## config.mk

```make
export PLATFORM = asap7
export DESIGN_NAME = placement_cost_eval
export DESIGN_NICKNAME = d
export VERILOG_FILES = /design/src/rtl/placement_pkg.sv /design/src/rtl/placement_cost_eval_hop_cost.sv /design/src/rtl/placement_cost_eval.sv
export SDC_FILE = /design/constraint.sdc
export NUM_CORES = 1
export LEC_CHECK = 0
export ABC_AREA = 1
export ABC_CLOCK_PERIOD_IN_PS = 870
export BUFFER_PORTS_ARGS = -buffer_cell BUFx2_ASAP7_75t_R
export CORE_MARGIN = 1
export CORE_UTILIZATION = 56
export CORNER = TC
export CTS_CLUSTER_DIAMETER = 40
export DETAILED_ROUTE_END_ITERATION = 12
export GPL_TIMING_DRIVEN = 0
export PLACE_DENSITY_LB_ADDON = 0.2
export SLEW_MARGIN = 20
export SYNTH_ARGS = -nofsm -noshare
export SYNTH_HDL_FRONTEND = slang
export SYNTH_SLANG_ARGS = --single-unit
export TNS_END_PERCENT = 5
```

## constraint.sdc

```tcl
# times in ps, capacitances in fF
create_clock -name clk -period 870 [get_ports clk]
set_input_delay 174 -clock clk [delete_from_list [all_inputs] [get_ports clk]]
set_output_delay 174 -clock clk [all_outputs]
set_load 10 [all_outputs]
```

## src/rtl/placement_pkg.sv

```systemverilog
// ---------------------------------------------------------------------------
// placement_pkg
// Shared definitions for the placement flow (placer FSM and cost evaluator).
//   pce_state_t : state encoding of the wire-cost evaluator walk
//   NO_POS      : coordinate value marking an unplaced node
//   sat_add     : unsigned add that clamps at 2^w-1 instead of wrapping
//   in_grid     : true when (x,y) lies on a gw x gh grid
// ---------------------------------------------------------------------------
package placement_pkg;

    typedef enum logic [3:0] {
        IDLE,
        E_RD,
        E_WT,
        A_RD,
        A_WT,
        B_RD,
        B_WT,
        B_CAP,
        DIFF,
        ACC,
        DONE
    } pce_state_t;

    localparam int NO_POS = -1;

    // Operands are carried at 64 bits so one function serves every
    // accumulator width; the caller truncates the result back to w bits.
    function automatic logic [63:0] sat_add(input logic [63:0] acc,
                                            input logic [63:0] inc,
                                            input int          w);
        logic [64:0] sum;
        logic [64:0] lim;
        sum = {1'b0, acc} + {1'b0, inc};
        lim = (65'd1 << w) - 65'd1;
        return (sum > lim) ? lim[63:0] : sum[63:0];
    endfunction

    function automatic logic in_grid(input logic signed [31:0] x,
                                     input logic signed [31:0] y,
                                     input int                 gw,
                                     input int                 gh);
        return (x >= 0) && (x < gw) && (y >= 0) && (y < gh);
    endfunction

endpackage

```

## src/rtl/placement_cost_eval_hop_cost.sv

```systemverilog
// ---------------------------------------------------------------------------
// hop_cost
// Registered edge-cost datapath. On load it captures |ax-bx|, |ay-by| and the
// edge validity; the cost outputs are derived from those registers so they
// are stable in the cycle after load.
//   clk, reset       : clock, synchronous active-low reset
//   load             : capture the current endpoint coordinates
//   ax, ay, bx, by   : signed endpoint coordinates
//   hop_log2         : hop length exponent k (hop length 2^k)
//   valid            : edge counts toward the cost
//   c_man            : dx+dy-1
//   c_hop            : ceil(dx/2^k)+ceil(dy/2^k)-1
// ---------------------------------------------------------------------------
module hop_cost
    import placement_pkg::*;
#(
    parameter int COORD_W = 16,
    parameter int GRID_W  = 7,
    parameter int GRID_H  = 7,
    parameter int HOP_LW  = 3
) (
    input  logic                      clk,
    input  logic                      reset,
    input  logic                      load,
    input  logic signed [COORD_W-1:0] ax,
    input  logic signed [COORD_W-1:0] ay,
    input  logic signed [COORD_W-1:0] bx,
    input  logic signed [COORD_W-1:0] by,
    input  logic        [HOP_LW-1:0]  hop_log2,
    output logic                      valid,
    output logic        [COORD_W+1:0] c_man,
    output logic        [COORD_W+1:0] c_hop
);

    localparam int DW = COORD_W + 1;

    logic signed [DW-1:0] sx;
    logic signed [DW-1:0] sy;
    logic        [DW-1:0] dxc;
    logic        [DW-1:0] dyc;
    logic                 validc;
    logic        [DW-1:0] dxr;
    logic        [DW-1:0] dyr;
    logic                 validr;

    // Differences are taken one bit wider than the coordinates so the full
    // signed range cannot overflow before the absolute value is taken.
    always_comb begin
        sx     = {ax[COORD_W-1], ax} - {bx[COORD_W-1], bx};
        sy     = {ay[COORD_W-1], ay} - {by[COORD_W-1], by};
        dxc    = sx[DW-1] ? DW'(-sx) : DW'(sx);
        dyc    = sy[DW-1] ? DW'(-sy) : DW'(sy);
        validc = 1'b1;
        if ((32'(ax) == NO_POS) || (32'(ay) == NO_POS) ||
            (32'(bx) == NO_POS) || (32'(by) == NO_POS))
            validc = 1'b0;
        if (!in_grid(32'(ax), 32'(ay), GRID_W, GRID_H) ||
            !in_grid(32'(bx), 32'(by), GRID_W, GRID_H))
            validc = 1'b0;
        if ((ax == bx) && (ay == by))
            validc = 1'b0;
    end

    always_ff @(posedge clk) begin
        if (!reset) begin
            dxr    <= '0;
            dyr    <= '0;
            validr <= 1'b0;
        end else if (load) begin
            dxr    <= dxc;
            dyr    <= dyc;
            validr <= validc;
        end
    end

    logic [DW:0] dxe;
    logic [DW:0] dye;
    logic [DW:0] round_add;
    logic [DW:0] ceil_x;
    logic [DW:0] ceil_y;

    // A valid edge always has dx+dy >= 1, so the -1 terms cannot underflow;
    // invalid edges report zero cost so the outputs never show garbage.
    always_comb begin
        dxe       = {1'b0, dxr};
        dye       = {1'b0, dyr};
        round_add = ((DW+1)'(1) << hop_log2) - (DW+1)'(1);
        ceil_x    = (dxe + round_add) >> hop_log2;
        ceil_y    = (dye + round_add) >> hop_log2;
        valid     = validr;
        c_man     = '0;
        c_hop     = '0;
        if (validr) begin
            c_man = dxe + dye - (DW+1)'(1);
            c_hop = ceil_x + ceil_y - (DW+1)'(1);
        end
    end

endmodule

```

## src/rtl/placement_cost_eval.sv

```systemverilog
// ---------------------------------------------------------------------------
// placement_cost_eval
// Walks the edge list, fetches both endpoint positions and accumulates the
// Manhattan cost, the 2^k-hop cost and the worst single-edge cost.
//   clk, reset            : clock, synchronous active-low reset
//   start, abort          : run request (IDLE only) / return to IDLE
//   n_edge, hop_log2      : edge count and hop exponent, latched at start
//   re_edge, addr_edge    : shared read port of the A/B endpoint ROMs
//   din_ea, din_eb        : endpoint node indices
//   re_pos, addr_pos      : shared read port of the X/Y position RAMs
//   din_px, din_py        : node coordinates
//   busy, done            : run in progress / one-cycle completion pulse
//   sum_man, sum_hop      : saturating cost sums
//   max_cost, invalid_cnt : worst edge cost / excluded edge count
// ---------------------------------------------------------------------------
module placement_cost_eval
    import placement_pkg::*;
#(
    parameter int EDGE_AW = 6,
    parameter int NODE_AW = 6,
    parameter int COORD_W = 16,
    parameter int GRID_W  = 7,
    parameter int GRID_H  = 7,
    parameter int ACC_W   = 32,
    parameter int HOP_LW  = 3
) (
    input  logic                      clk,
    input  logic                      reset,
    input  logic                      start,
    input  logic                      abort,
    input  logic        [EDGE_AW:0]   n_edge,
    input  logic        [HOP_LW-1:0]  hop_log2,
    output logic                      re_edge,
    output logic        [EDGE_AW-1:0] addr_edge,
    input  logic        [NODE_AW-1:0] din_ea,
    input  logic        [NODE_AW-1:0] din_eb,
    output logic                      re_pos,
    output logic        [NODE_AW-1:0] addr_pos,
    input  logic signed [COORD_W-1:0] din_px,
    input  logic signed [COORD_W-1:0] din_py,
    output logic                      busy,
    output logic                      done,
    output logic        [ACC_W-1:0]   sum_man,
    output logic        [ACC_W-1:0]   sum_hop,
    output logic        [ACC_W-1:0]   max_cost,
    output logic        [EDGE_AW:0]   invalid_cnt
);

    pce_state_t state;
    pce_state_t next_state;

    logic        [EDGE_AW:0]   idx;
    logic        [EDGE_AW:0]   n_lat;
    logic        [HOP_LW-1:0]  hop_lat;
    logic        [NODE_AW-1:0] eb;
    logic signed [COORD_W-1:0] ax;
    logic signed [COORD_W-1:0] ay;
    logic signed [COORD_W-1:0] bx;
    logic signed [COORD_W-1:0] by;

    logic                      edge_valid;
    logic        [COORD_W+1:0] c_man;
    logic        [COORD_W+1:0] c_hop;
    logic        [ACC_W-1:0]   c_man_sat;

    logic accept;
    assign accept = (state == IDLE) && start && !abort;

    always_ff @(posedge clk) begin
        if (!reset)
            state <= IDLE;
        else
            state <= next_state;
    end

    // Each edge is a fixed nine-state walk; abort wins from any busy state.
    always_comb begin
        next_state = state;
        case (state)
            IDLE:    if (accept) next_state = (n_edge == '0) ? DONE : E_RD;
            E_RD:    next_state = E_WT;
            E_WT:    next_state = A_RD;
            A_RD:    next_state = A_WT;
            A_WT:    next_state = B_RD;
            B_RD:    next_state = B_WT;
            B_WT:    next_state = B_CAP;
            B_CAP:   next_state = DIFF;
            DIFF:    next_state = ACC;
            ACC:     next_state = ((idx + 1'b1) == n_lat) ? DONE : E_RD;
            DONE:    next_state = IDLE;
            default: next_state = IDLE;
        endcase
        if (abort && (state != IDLE))
            next_state = IDLE;
    end

    assign busy = (state != IDLE);
    assign done = (state == DONE);

    hop_cost #(
        .COORD_W (COORD_W),
        .GRID_W  (GRID_W),
        .GRID_H  (GRID_H),
        .HOP_LW  (HOP_LW)
    ) u_hop_cost (
        .clk      (clk),
        .reset    (reset),
        .load     (state == DIFF),
        .ax       (ax),
        .ay       (ay),
        .bx       (bx),
        .by       (by),
        .hop_log2 (hop_lat),
        .valid    (edge_valid),
        .c_man    (c_man),
        .c_hop    (c_hop)
    );

    // The worst-edge register uses the same clamp as the sums so a single
    // edge wider than the accumulator still reads as all-ones.
    assign c_man_sat = ACC_W'(sat_add(64'd0, 64'(c_man), ACC_W));

    // Read strobes are single-cycle; the memory data appears two states after
    // the issuing state, which is where the matching capture happens. The
    // A-side position read is addressed straight from the ROM data because
    // the endpoint has not been registered yet in that cycle.
    always_ff @(posedge clk) begin
        if (!reset) begin
            re_edge     <= 1'b0;
            addr_edge   <= '0;
            re_pos      <= 1'b0;
            addr_pos    <= '0;
            idx         <= '0;
            n_lat       <= '0;
            hop_lat     <= '0;
            eb          <= '0;
            ax          <= '0;
            ay          <= '0;
            bx          <= '0;
            by          <= '0;
            sum_man     <= '0;
            sum_hop     <= '0;
            max_cost    <= '0;
            invalid_cnt <= '0;
        end else begin
            re_edge <= 1'b0;
            re_pos  <= 1'b0;
            case (state)
                IDLE: begin
                    if (accept) begin
                        n_lat       <= n_edge;
                        hop_lat     <= hop_log2;
                        idx         <= '0;
                        sum_man     <= '0;
                        sum_hop     <= '0;
                        max_cost    <= '0;
                        invalid_cnt <= '0;
                    end
                end
                E_RD: begin
                    re_edge   <= 1'b1;
                    addr_edge <= idx[EDGE_AW-1:0];
                end
                A_RD: begin
                    eb       <= din_eb;
                    re_pos   <= 1'b1;
                    addr_pos <= din_ea;
                end
                B_RD: begin
                    ax       <= din_px;
                    ay       <= din_py;
                    re_pos   <= 1'b1;
                    addr_pos <= eb;
                end
                B_CAP: begin
                    bx <= din_px;
                    by <= din_py;
                end
                ACC: begin
                    idx <= idx + 1'b1;
                    if (edge_valid) begin
                        sum_man <= ACC_W'(sat_add(64'(sum_man), 64'(c_man), ACC_W));
                        sum_hop <= ACC_W'(sat_add(64'(sum_hop), 64'(c_hop), ACC_W));
                        if (c_man_sat > max_cost)
                            max_cost <= c_man_sat;
                    end else begin
                        invalid_cnt <= invalid_cnt + 1'b1;
                    end
                end
                default: ;
            endcase
        end
    end

endmodule

```

## asap7_excerpts/config.mk

```make
# Excerpt of asap7/config.mk
# A value set with ?= is a default, which the design's own settings replace.
export DONT_USE_CELLS          = *x1p*_ASAP7* *xp*_ASAP7*
export DONT_USE_CELLS          += SDF* ICG*
export IO_PLACER_H             ?= M4
export IO_PLACER_V             ?= M5
export MIN_ROUTING_LAYER       ?= M2
export MIN_CLK_ROUTING_LAYER   ?= M4
export MAX_ROUTING_LAYER       ?= M7
```

## asap7_excerpts/tech.lef

```lef
# Excerpt of asap7/lef/asap7_tech_1x_201209.lef
LAYER M2
  TYPE ROUTING ;
  DIRECTION HORIZONTAL ;
  WIDTH 0.018 ;
  PITCH 0.045 0.036 ;
END M2
LAYER M3
  TYPE ROUTING ;
  DIRECTION VERTICAL ;
  PITCH 0.036 ;
  WIDTH 0.018 ;
END M3
LAYER M4
  TYPE ROUTING ;
  DIRECTION HORIZONTAL ;
  PITCH 0.048 ;
  WIDTH 0.024 ;
END M4
LAYER M5
  TYPE ROUTING ;
  DIRECTION VERTICAL ;
  PITCH 0.048 ;
  WIDTH 0.024 ;
END M5
LAYER M6
  TYPE ROUTING ;
  DIRECTION HORIZONTAL ;
  PITCH 0.064 ;
  WIDTH 0.032 ;
END M6
LAYER M7
  TYPE ROUTING ;
  DIRECTION VERTICAL ;
  PITCH 0.064 ;
  WIDTH 0.032 ;
  TYPE ROUTING ;
  DIRECTION VERTICAL ;
END M7
# Excerpt of asap7/lef/asap7sc7p5t_28_R_1x_220121a.lef
SITE asap7sc7p5t
  CLASS CORE ;
  SIZE 0.054 BY 0.270 ;
END asap7sc7p5t
```

## asap7_excerpts/setRC.tcl

```tcl
# Excerpt of asap7/setRC.tcl
# kohm/um and fF/um, for estimates until the routed wires are extracted.
set_layer_rc -layer M2 -resistance 4.62311E-02 -capacitance 1.84542E-01
set_layer_rc -layer M3 -resistance 3.63251E-02 -capacitance 1.53955E-01
set_layer_rc -layer M4 -resistance 2.03083E-02 -capacitance 1.89434E-01
set_layer_rc -layer M5 -resistance 1.93005E-02 -capacitance 1.71593E-01
set_layer_rc -layer M6 -resistance 1.18619E-02 -capacitance 1.76146E-01
set_layer_rc -layer M7 -resistance 1.25311E-02 -capacitance 1.47030E-01
set_wire_rc -signal -resistance 3.23151E-02 -capacitance 1.73323E-01
set_wire_rc -clock -resistance 5.13971E-02 -capacitance 1.44549E-01
```

## asap7_excerpts/cells.lib

```liberty
/* Parts of the Liberty data used for synthesis and timing (excerpt, values as in the source).
   Cells: for some kinds of gate, the type with the most instances after synthesis (run 1). It also
   covers part of the worst setup path after layout (run 1). Some of that path's arcs have their
   delay table, in full. Units and nominal conditions, the same in each file, are given once. Other
   cells, attributes and tables are omitted. */
/* asap7/lib/NLDM/asap7sc7p5t_AO_RVT_TT_nldm_211120.lib.gz */
library (asap7sc7p5t_AO_RVT_TT_nldm_211120) {
  delay_model : table_lookup;
  capacitive_load_unit (1,ff);
  leakage_power_unit : "1pW";
  time_unit : "1ps";
  voltage_unit : "1V";
  input_threshold_pct_fall : 50;
  input_threshold_pct_rise : 50;
  nom_temperature : 25;
  nom_voltage : 0.7;
  output_threshold_pct_fall : 50;
  output_threshold_pct_rise : 50;
  slew_lower_threshold_pct_fall : 10;
  slew_lower_threshold_pct_rise : 10;
  slew_upper_threshold_pct_fall : 90;
  slew_upper_threshold_pct_rise : 90;
  operating_conditions (PVT_0P7V_25C) {
    process : 1;
    temperature : 25;
    voltage : 0.7;
  }
  cell (AOI21x1_ASAP7_75t_R) {
    area : 0.11664;
    leakage_power () {
      value : 126.959;
    }
    pin (Y) {
      direction : output;
      function : "(!A1 * !B) + (!A2 * !B)";
    }
    pin (A1) {
      direction : input;
      capacitance : 1.11252;
      rise_capacitance : 1.09883;
      fall_capacitance : 1.11252;
    }
    pin (A2) {
      direction : input;
      capacitance : 0.963289;
      rise_capacitance : 0.963289;
      fall_capacitance : 0.962465;
    }
    pin (B) {
      direction : input;
      capacitance : 1.13437;
      rise_capacitance : 1.13437;
      fall_capacitance : 1.1324;
    }
  }
}
/* asap7/lib/NLDM/asap7sc7p5t_INVBUF_RVT_TT_nldm_220122.lib.gz */
library (asap7sc7p5t_INVBUF_RVT_TT_nldm_211120) {
  lu_table_template (delay_template_7x7_x1) {
    variable_1 : input_net_transition;
    variable_2 : total_output_net_capacitance;
  }
  cell (BUFx3_ASAP7_75t_R) {
    area : 0.08748;
    pin (Y) {
      direction : output;
      function : "A";
      timing () {
        related_pin : "A";
        timing_sense : positive_unate;
        timing_type : combinational;
        cell_fall (delay_template_7x7_x1) {
          index_1 ("5, 10, 20, 40, 80, 160, 320");
          index_2 ("1.44, 2.88, 5.76, 11.52, 23.04, 46.08, 92.16");
          values ( \
            "16.6395, 18.8667, 22.6254, 29.2754, 41.9648, 67.0208, 116.975", \
            "18.3329, 20.5664, 24.3236, 30.9962, 43.6936, 68.7655, 118.733", \
            "22.0225, 24.2364, 27.9728, 34.4761, 47.1618, 72.2073, 122.171", \
            "28.2286, 30.5576, 34.4179, 41.1153, 53.6814, 78.6843, 128.637", \
            "36.802, 39.3076, 43.3931, 50.3196, 63.009, 88.0221, 137.98", \
            "48.5232, 51.374, 55.7983, 62.9923, 75.8811, 100.929, 150.946", \
            "64.3952, 67.6884, 72.6856, 80.5673, 93.6845, 118.575, 168.232" \
          );
        }
      }
    }
    pin (A) {
      direction : input;
      capacitance : 0.62959;
      rise_capacitance : 0.62959;
      fall_capacitance : 0.629566;
    }
  }
  cell (INVx1_ASAP7_75t_R) {
    area : 0.04374;
    leakage_power () {
      value : 51.1588;
    }
    pin (Y) {
      direction : output;
      function : "!A";
    }
    pin (A) {
      direction : input;
      capacitance : 0.619928;
      rise_capacitance : 0.619928;
      fall_capacitance : 0.619647;
    }
  }
}
/* asap7/lib/NLDM/asap7sc7p5t_OA_RVT_TT_nldm_211120.lib.gz */
library (asap7sc7p5t_OA_RVT_TT_nldm_211120) {
  cell (OA21x2_ASAP7_75t_R) {
    area : 0.10206;
    leakage_power () {
      value : 177.822;
    }
    pin (Y) {
      direction : output;
      function : "(A1 * B) + (A2 * B)";
    }
    pin (A1) {
      direction : input;
      capacitance : 0.554684;
      rise_capacitance : 0.547145;
      fall_capacitance : 0.554684;
    }
    pin (A2) {
      direction : input;
      capacitance : 0.584891;
      rise_capacitance : 0.583924;
      fall_capacitance : 0.584891;
    }
    pin (B) {
      direction : input;
      capacitance : 0.572654;
      rise_capacitance : 0.572654;
      fall_capacitance : 0.565111;
    }
  }
}
/* asap7/lib/NLDM/asap7sc7p5t_SEQ_RVT_TT_nldm_220123.lib */
library (asap7sc7p5t_SEQ_RVT_TT_nldm_220123) {
  lu_table_template (delay_template_7x7) {
    variable_1 : input_net_transition;
    variable_2 : total_output_net_capacitance;
  }
  cell (DFFHQNx1_ASAP7_75t_R) {
    area : 0.2916;
    pin (QN) {
      direction : output;
      function : "IQN";
      timing () {
        related_pin : "CLK";
        timing_sense : non_unate;
        timing_type : rising_edge;
        cell_fall (delay_template_7x7) {
          index_1 ("5, 10, 20, 40, 80, 160, 320");
          index_2 ("0.72, 1.44, 2.88, 5.76, 11.52, 23.04, 46.08");
          values ( \
            "45.3965, 50.6291, 58.9449, 71.3712, 92.0028, 130.155, 205.035", \
            "47.1353, 52.3665, 60.6831, 73.1098, 93.7363, 131.906, 206.78", \
            "50.4067, 55.6394, 63.9543, 76.3841, 97.0178, 135.181, 210.049", \
            "56.0443, 61.2689, 69.5821, 82.014, 102.663, 140.816, 215.688", \
            "63.7522, 69.0054, 77.3232, 89.7627, 110.403, 148.556, 223.446", \
            "74.2208, 79.4393, 87.7537, 100.194, 120.85, 159.017, 233.905", \
            "88.24, 93.4425, 101.744, 114.199, 134.848, 173.039, 247.907" \
          );
        }
      }
    }
    pin (CLK) {
      direction : input;
      capacitance : 0.474736;
      rise_capacitance : 0.474467;
      fall_capacitance : 0.474736;
    }
    pin (D) {
      direction : input;
      capacitance : 0.558822;
      rise_capacitance : 0.558822;
      fall_capacitance : 0.555706;
    }
    ff (IQN,IQNN) {
      clocked_on : "CLK";
      next_state : "!D";
    }
  }
}
/* asap7/lib/NLDM/asap7sc7p5t_SIMPLE_RVT_TT_nldm_211120.lib.gz */
library (asap7sc7p5t_SIMPLE_RVT_TT_nldm_211120) {
  cell (NAND2x1_ASAP7_75t_R) {
    area : 0.08748;
    leakage_power () {
      value : 91.2355;
    }
    pin (Y) {
      direction : output;
      function : "(!A) + (!B)";
    }
    pin (A) {
      direction : input;
      capacitance : 0.990183;
      rise_capacitance : 0.990183;
      fall_capacitance : 0.953971;
    }
    pin (B) {
      direction : input;
      capacitance : 0.990331;
      rise_capacitance : 0.988843;
      fall_capacitance : 0.990331;
    }
  }
  cell (NOR2x1_ASAP7_75t_R) {
    area : 0.08748;
    leakage_power () {
      value : 82.0628;
    }
    pin (Y) {
      direction : output;
      function : "(!A * !B)";
    }
    pin (A) {
      direction : input;
      capacitance : 1.00136;
      rise_capacitance : 0.963743;
      fall_capacitance : 1.00136;
    }
    pin (B) {
      direction : input;
      capacitance : 1.01718;
      rise_capacitance : 1.01718;
      fall_capacitance : 1.01471;
    }
  }
}
```

# ---- Use of the excerpt's cells after synthesis (run 1)
# cell n area_um2
set synth_cells_by_type {}
lappend synth_cells_by_type {INVx1 441 19.289}
lappend synth_cells_by_type {AOI21x1 302 35.225}
lappend synth_cells_by_type {NAND2x1 296 25.894}
lappend synth_cells_by_type {NOR2x1 281 24.582}
lappend synth_cells_by_type {OA21x2 263 26.842}
lappend synth_cells_by_type {DFFHQNx1 227 66.193}
lappend synth_cells_by_type {BUFx3 6 0.525}
lappend synth_cells_by_type {{other types (38)} 1220 140.201}
lappend synth_cells_by_type {{all cells} 3036 338.752}

# ---- Slew, load and delay along the final worst setup path (run 1)
# With extracted wires. A load is pins plus wire; the timer also models wire resistance, so a delay can differ from the table's value at that load.
dict set report layout_path_start {
  path_type {flip-flop to flip-flop}
  launch_clk_at_ps 84.5
}
# cell arc edge_in_out wire_delay_in_ps in_slew_ps load_cap_fF arc_delay_ps
set layout_arcs {}
lappend layout_arcs {DFFHQNx1 CLK->QN rise->fall 0.0 15.7 1.38 53.8}
lappend layout_arcs {BUFx6f A->Y fall->fall 0.1 24.4 8.48 26.1}
lappend layout_arcs {BUFx6f A->Y fall->fall 0.8 15.8 1.43 18.6}
lappend layout_arcs {AOI21x1 A2->Y fall->rise 0.2 6.3 4.25 24.0}
lappend layout_arcs {BUFx6f A->Y rise->rise 0.6 44.8 7.14 28.5}
lappend layout_arcs {NOR2x2 B->Y rise->fall 1.5 17.1 1.41 10.9}
lappend layout_arcs {AOI21x1 B->Y fall->rise 0.2 20.9 3.19 24.9}
lappend layout_arcs {NOR2x1 B->Y rise->fall 0.3 36.6 1.83 20.4}
lappend layout_arcs {OAI21x1 B->Y fall->rise 0.2 22.0 3.18 16.9}
lappend layout_arcs {NAND2x2 B->Y rise->fall 0.5 36.8 6.94 24.0}
lappend layout_arcs {BUFx3 A->Y fall->fall 0.5 34.3 1.24 26.1}
lappend layout_arcs {OAI21x1 A2->Y fall->rise 0.2 8.4 2.73 19.0}
lappend layout_arcs {{[14 not listed]} -- -- -- -- -- --}
lappend layout_arcs {AOI21x1 A2->Y rise->fall 0.2 29.0 2.52 18.3}
lappend layout_arcs {AOI21x1 A2->Y fall->rise 0.1 32.1 3.29 27.3}
lappend layout_arcs {INVx1 A->Y rise->fall 0.5 38.5 1.12 15.5}
lappend layout_arcs {NAND2x1 B->Y fall->rise 0.1 16.8 2.83 21.2}
lappend layout_arcs {NOR2x1 B->Y rise->fall 0.4 34.7 1.76 19.6}
lappend layout_arcs {AOI21x1 A2->Y fall->rise 0.1 20.9 2.70 22.3}
lappend layout_arcs {AOI21x1 A1->Y rise->fall 0.2 34.0 2.00 20.0}
lappend layout_arcs {OAI21x1 A2->Y fall->rise 0.3 23.2 5.82 34.7}
lappend layout_arcs {BUFx6f A->Y rise->rise 1.0 59.3 8.08 31.8}
lappend layout_arcs {OAI21x1 B->Y rise->fall 1.4 18.7 1.31 14.1}
lappend layout_arcs {OAI21x1 A1->Y fall->rise 0.2 17.0 1.29 16.4}
lappend layout_arcs {AOI21x1 A1->Y rise->fall 0.1 20.1 0.75 12.4}
dict set report layout_capture {
  t_arrival_ps 940.7
  required_ps 944.5
  path_slack_ps 3.8
}

==> reports/metrics.yaml, run 1 <==
power:
  peakVddDrop_mv: 1.51
  power_density_nw_per_um2: 2690
  p_leak_uw: 0.404
sta:
  timing.hold.ws_ps: 63.3
  finalCriticalPeriod_ps: 866
  setup_viol: 0
  fmax_mhz: 1150
  worstMarginPinSlew_ps: 108
  min_period_over_period_pct: 99.6
  fin_ws_ps: 3.77
  fin_setup_tns_ps: 0
  hold_viol_final: 0
  slew_violations: 0
  rsz0062_at_grt: "true"
  relSlewSlack_pct: 66.1
  finClkSkew_ps: 12.8
synth:
  yosys.area_share.simple_pct: 27.3
  synth-adder-area-share_pct: 1.24
  yosys_warnings: 1
  seq_area_frac_synth_pct: 19.5
  synthDistinctLibCells: 45
  synth_seq_cells: 227
  synth_xor_area_share_pct: 9.47
  synth_cells: 3036
  synth.cell_area_um2: 339
  synth_compound_area_share_pct: 33.3
  synth_comb_area_leader: "compound AO/OA/AOI/OAI gates"
  postSynthAreaPerCell_um2: 0.112
clock_tree:
  htreeDepth: 1
  clk_pin_slew_worst_paths_ps: 21
  cts_buffers: 15
  cts_hold_buf: 0
  tritoncts: "built"
  clk_latency_ps: 91
  cts.path.max_buffers: 3
  clockRootBuffer: "BUFx8"
  cts.sinks: 227
place:
  place.gp.congestion: 0.634
  io_buffers: 162
  dp_hpwl_um: 6630
  postPlaceCellArea_um2: 356
  pre_cts_ws_ps: -107
floorplan:
  initial_core_util_pct: 56.9
  core_area_um2: 596
  io_pins: 177
  dieArea_um2: 707
  num_rows: 90
  dieHeight_um: 26.6
  die_w_um: 26.6
setup_path:
  timing.rr.end: "sum_hop[27]$_SDFFE_PN0P_"
  worstPathArrival_ps: 941
  critPathKind: "reg -> reg"
  cpPeakStageDelay_ps: 54
  cpLargestDelayFamily: "compound AO/OA/AOI/OAI gates"
  crit_buf_inv: 8
  reg2reg_from: "hop_lat[0]$_SDFFE_PN0P_"
  worstPathMaxFanout: 5
  rrSetupSlack_ps: 4
  cpMostUsedCell: "AOI21x1"
  endpoint_kind: "flip-flop"
  worst_ep_required_time_ps: 944
  cp-start-kind: "flip-flop"
  reg2regPathDepth: 37
  cp_slowest_cell: "DFFHQNx1"
status:
  outcome: "complete, no violations"
detailed_routing:
  viasPerCell: 7.55
  vias: 26800
  first_pass_iters: 4
  totalWireLength_um: 8060
  drtAntennaViolNets: 0
  wl_per_cell_um: 2.27
  drt_iter0_drc: 350
  drc_errors: 0
final_layout:
  fin_nets: 3440
  design_area_um2: 378
  final_cell_mix: "INVx1, AOI21x1, BUFx2"
  layout_commonest_cell: "INVx1"
  num_antenna_cells: 0
  area_delta_synth_final_pct: 11.7
  drive_above_1_share_pct: 33.9
hold_path:
  whs_path_depth: 1
  hold_start: "invalid_cnt[0]$_SDFFE_PN0P_"
  hold_path_end: "invalid_cnt[0]$_SDFFE_PN0P_"
  hold_class: "reg -> reg"
global_route:
  grt_start_max_net_pins: 24
  grt_usage_pct: 13.2
  first_global_vias: 24600
  grt_pass1_wl_um: 12300
  gr-total-overflow: 0
run:
  cap_violations: 0
Yosys cell counts:
library cell  instances  area [µm²]
NOR3x2                1       0.292
BUFx12f               1       0.262
TIELOx1               1      0.0437
AND3x1               67        5.86
MAJx2                 4       0.525
AO32x1                8       0.933
BUFx6f                3       0.437
DFFHQNx1            227        66.2
AOI211x1              2       0.350
NOR2x2               11        1.60
OR2x2                 6       0.525
AOI221x1              1       0.204
OA21x2              263        26.8
INVx2                 9       0.525
NOR3x1               26        4.17
XNOR2x2              62        9.94
FAx1                 18        3.67
OA22x2                5       0.729
BUFx4                 4       0.408
OAI21x1             257        30.0
NAND2x1             296        25.9
AND5x1               11        1.28
AOI21x1             302        35.2
NAND3x1              44        7.06
AND4x1               15        1.53
BUFx5                 6       0.700
XOR2x1                1       0.175
INVx1               441        19.3
OR5x1                 2       0.233
BUFx2               120        8.75
AO221x1               8        1.17
NOR2x1              281        24.6
AND2x2               97        8.49
OAI22x1               2       0.292
NAND3x2               2       0.583
BUFx3                 6       0.525
OA211x2              21        2.45
AOI22x1               7        1.02
OR4x1                 6       0.612
AO22x1                5       0.656
AO21x1              146        12.8
XOR2x2              137        22.0
OR3x1                90        7.87
AO31x2                1       0.233
NAND2x2              13        1.90
per-layer routing:
layer / track usage (%) / vias to the layer above / share of wire, % / routed length [µm]
M1: - / 10500 / - / -
M2: 29.5 / 14600 / 36 / 2870
M3: 29.8 / 1508 / 53 / 4300
M4: 2.50 / 173 / 9.0 / 725
M5: 1.76 / 0 / 2.1 / 169
M6: 0 / 0 / 0 / 0
M7: 0 / - / 0 / 0
stage by stage:
step,std cells,utilization [%],total power [µW]
3_5_place_dp,3391,59.8,712
6_report,3552,63.5,1020
4_1_cts,3468,61.9,982
2_1_floorplan,3049,-,667
3_3_place_gp,3391,59.8,707
5_1_grt,3552,63.5,1050
flip-flops by register name, summed over array words and instances (netlist names), 16 cells and up:
signal	flops
ay	16
by	16
bx	16
ax	16
u_hop_cost.dxr	16
sum_man	32
max_cost	18
sum_hop	32
u_hop_cost.dyr	16
how the worst max path moves through the flow:
| stage | slack [ps] | to | cells past startpoint | startpoint |
|---|---|---|---|---|
| floorplan | 0.4 | sum_hop[7]$_SDFFE_PN0P_ | 34 | hop_lat[0]$_SDFFE_PN0P_ |
| global placement | -91 | sum_hop[29]$_SDFFE_PN0P_ | 38 | hop_lat[0]$_SDFFE_PN0P_ |
| detailed placement | -107 | sum_hop[21]$_SDFFE_PN0P_ | 38 | hop_lat[0]$_SDFFE_PN0P_ |
| CTS | -0.9 | sum_hop[21]$_SDFFE_PN0P_ | 37 | hop_lat[1]$_SDFFE_PN0P_ |
| global route | -20 | sum_hop[27]$_SDFFE_PN0P_ | 38 | hop_lat[0]$_SDFFE_PN0P_ |
| finish | 4 | sum_hop[27]$_SDFFE_PN0P_ | 37 | hop_lat[0]$_SDFFE_PN0P_ |
power by group:
part	internal, µW	leakage [µW]	switching [µW]	total, µW
logic	166	0.345	281	448
clock network	139	0.00920	115	254
registers	314	0.0499	1.88	316
kinds of logic (layout without fill, tap and decap cells):
logic type,Yosys count,count (layout)
AOI/OAI and AO/OA,1028,1028
DFF,227,227
xor gates and xnor gates,200,200
adders and majority gates,22,22
other,1,14
and+or+nand+nor,968,968
buffers and inverters,590,913
timing repair:
action,4_1_cts,5_1_grt
setup endpoints to repair,32,52
setup buffers,51,84
resized for setup,28,42
pin swaps,50,101
gates cloned,1,0
final cells by class:
class	count	area, µm²
clock buffers	22	5.69
fillers	3184	217
well taps	180	5.25
tie cells	14	0.612
multi-input cells	2218	244
inverters	450	20.0
repair buffers	298	24.5
flip-flops and latches	227	66.2
clock inverters	3	0.335
plain buffers	140	11.4
Power figures use the tool's default switching activity.
==> run 2: changes to the inputs <==
--- a/config.mk
+++ b/config.mk
@@ -6,15 +6,15 @@
 export NUM_CORES = 1
 export LEC_CHECK = 0
 export ABC_AREA = 1
-export ABC_CLOCK_PERIOD_IN_PS = 870
+export ABC_CLOCK_PERIOD_IN_PS = 900
 export BUFFER_PORTS_ARGS = -buffer_cell BUFx2_ASAP7_75t_R
 export CORE_MARGIN = 1
-export CORE_UTILIZATION = 56
+export CORE_UTILIZATION = 60
 export CORNER = TC
 export CTS_CLUSTER_DIAMETER = 40
 export DETAILED_ROUTE_END_ITERATION = 12
 export GPL_TIMING_DRIVEN = 0
-export PLACE_DENSITY_LB_ADDON = 0.2
+export PLACE_DENSITY_LB_ADDON = 0.05
 export SLEW_MARGIN = 20
 export SYNTH_ARGS = -nofsm -noshare
 export SYNTH_HDL_FRONTEND = slang
==> constraint.sdc (replaced) <==
# times in ps, capacitances in fF
create_clock -name clk -period 900 [get_ports clk]
set_input_delay 180 -clock clk [delete_from_list [all_inputs] [get_ports clk]]
set_output_delay 180 -clock clk [all_outputs]
set_load 10 [all_outputs]
==> run 2 against run 1 <==
Combinational power down 10%; cell count fell by 1.9%; cell area decreased by 1.9%; die area down 6.2%; power down 5.8%; first-iteration DRC count decreased by 11%; global-route usage grew 0.65 points; non-clock buffer count shrank 63; worst setup slack better by 21 ps; clock skew fell by 3.3 ps; sequential power down 3%; via count shrank 2.1%.
==> reports/metrics.yaml, run 2 (synthesis results as in run 1) <==
sta:
  hold_viol_final: 0
  fmax_mhz: 1140
  timing.hold.ws_ps: 63.0
  slew_violations: 0
  finClkSkew_ps: 9.56
  worstMarginPinSlew_ps: 114
  finalCriticalPeriod_ps: 875
  relSlewSlack_pct: 64.5
  min_period_over_period_pct: 97.2
  setup_viol: 0
power:
  p_int_uw: 577
  finalPower_uw: 960
  p_leak_uw: 0.391
  seqPwrFrac_pct: 31.8
  peakVddDrop_mv: 1.62
  switching_share_pct: 39.8
  pwr-share-comb_pct: 41.8
  power_density_nw_per_um2: 2590
  clkPwrFrac_pct: 26.3
  p_sw_uw: 382
final_layout:
  fin_nets: 3378
  multiInputGateArea_um2: 243
  seq_area_um2: 66.2
  area_delta_synth_final_pct: 9.57
  num_antenna_cells: 0
  final_cell_mix: "INVx1, AOI21x1, NAND2x1"
  layout_commonest_cell: "INVx1"
  final_util_pct: 66.7
  reg_top3: "sum_hop x32, sum_man x32, max_cost x18"
  drive_above_1_share_pct: 32.0
  design_area_um2: 371
  fillers: 3146
detailed_routing:
  wl_m3_um: 4230
  first_pass_iters: 4
  totalWireLength_um: 7860
  wl_per_cell_um: 2.26
  wl_m2_um: 2830
  viasPerCell: 7.54
  route.m4.wl_um: 595
  vias: 26300
  drc_errors: 0
  drt_iter0_drc: 313
  drtAntennaViolNets: 0
clock_tree:
  cts.sinks: 227
  tritoncts: "built"
  clockRootBuffer: "BUFx8"
  clk_pin_slew_worst_paths_ps: 16
  htreeDepth: 1
  cts_buffers: 15
  cts_hold_buf: 0
  cts.path.max_buffers: 3
  clk_latency_ps: 88
setup_path:
  worstPathArrival_ps: 944
  endpoint_kind: "flip-flop"
  cp-start-kind: "flip-flop"
  cp-startpoint: "hop_lat[1]$_SDFFE_PN0P_"
  cp_slowest_cell: "DFFHQNx2"
  critPathCapture: "sum_hop[10]$_SDFFE_PN0P_"
  worstPathMaxFanout: 11
  reg2reg_from: "hop_lat[1]$_SDFFE_PN0P_"
  critPathKind: "reg -> reg"
  worst_ep_required_time_ps: 969
  reg2regPathDepth: 35
  cpMostUsedCell: "NAND2x1"
  cpPeakStageDelay_ps: 71
  rrSetupSlack_ps: 25
  timing.rr.end: "sum_hop[10]$_SDFFE_PN0P_"
status:
  outcome: "complete, no violations"
global_route:
  first_global_vias: 23900
  gr-total-overflow: 0
  grt_start_max_net_pins: 25
  grt_usage_pct: 13.9
  grt_pass1_wl_um: 12200
place:
  place.gp.congestion: 0.615
  dp_hpwl_um: 6620
  io_buffers: 162
  postPlaceCellArea_um2: 356
run:
  cap_violations: 0
hold_path:
  hold_class: "reg -> reg"
floorplan:
  io_pins: 177
  num_rows: 87
  initial_core_util_pct: 60.8
  dieArea_um2: 664
  core_area_um2: 557
  die_w_um: 25.8
  dieHeight_um: 25.8
-- run 2: cell count changes in the layout (fill, tap and decap cells not counted), sizes merged --
cell and delta:
CKINVDC +2, NOR2 +1, BUF -66, INV +2
-- run 2: final cells by class --
| type | instances | area share, % |
|---|---|---|
| clock inverters | 7 | 0.334 |
| flip-flops and latches | 227 | 17.8 |
| tie cells | 14 | 0.165 |
| clock buffers | 19 | 1.46 |
| well taps | 174 | 1.37 |
| repair buffers | 235 | 4.94 |
| plain buffers | 140 | 3.03 |
| multi-input cells | 2219 | 65.5 |
| inverters | 450 | 5.37 |
-- run 2: worst max-delay path, delay by kind of cell, from the launching register on --
| kind | cells | cell delay [ps] |
|---|---|---|
| flip-flops | 1 | 71 |
| buffers and inverters | 7 | 169 |
| adder cells (fa/ha/maj) | 1 | 29 |
| AO/OA/AOI/OAI | 11 | 235 |
| AND/OR/NAND/NOR | 13 | 237 |
| XOR/XNOR | 3 | 107 |
-- run 2: worst min-delay path by stage --
stage	start	to	slack, ps	cells after the start
final	invalid_cnt[0]$_SDFFE_PN0P_	invalid_cnt[0]$_SDFFE_PN0P_	63	1
after global routing	invalid_cnt[0]$_SDFFE_PN0P_	invalid_cnt[0]$_SDFFE_PN0P_	66	1
after CTS	invalid_cnt[0]$_SDFFE_PN0P_	invalid_cnt[0]$_SDFFE_PN0P_	63	1
after detailed placement	invalid_cnt[0]$_SDFFE_PN0P_	invalid_cnt[0]$_SDFFE_PN0P_	62	1
after global placement	invalid_cnt[0]$_SDFFE_PN0P_	invalid_cnt[0]$_SDFFE_PN0P_	62	1
after floorplan	invalid_cnt[0]$_SDFFE_PN0P_	invalid_cnt[0]$_SDFFE_PN0P_	61	1
-- run 2: power groups by stage --
stage	Combinational, µW	Clock, µW	Sequential, µW
after global routing	419	262	305
after detailed placement	372	0	316
after global placement	368	0	316
after CTS	384	254	306
final	401	253	305
after floorplan	329	0	316
-- run 2: timing repair --
action                                  4_1_cts  5_1_grt
resized for setup                            19       17
endpoints found under the setup margin       32       32
pin swaps                                    20       46
setup buffers                                21       51
cloned                                        1        1
-- run 2: routing by layer --
| metal | global-route usage, % | part of all wire [%] |
|---|---|---|
| M2 | 30.3 | 36 |
| M3 | 31.8 | 54 |
| M4 | 2.13 | 7.6 |
| M5 | 2.37 | 2.6 |
| M6 | 0 | 0.013 |
| M7 | 0 | 0 |
-- run 2: per-stage QoR --
stage	worst slack (ps)	instances	setup TNS [ps]
6_report	25.1	3485	0
5_1_grt	-0.992	3485	-2.27
4_1_cts	0.334	3433	0
3_5_place_dp	-73.5	3385	-2103
3_3_place_gp	-64.3	3385	-1794
2_1_floorplan	27.0	3049	0
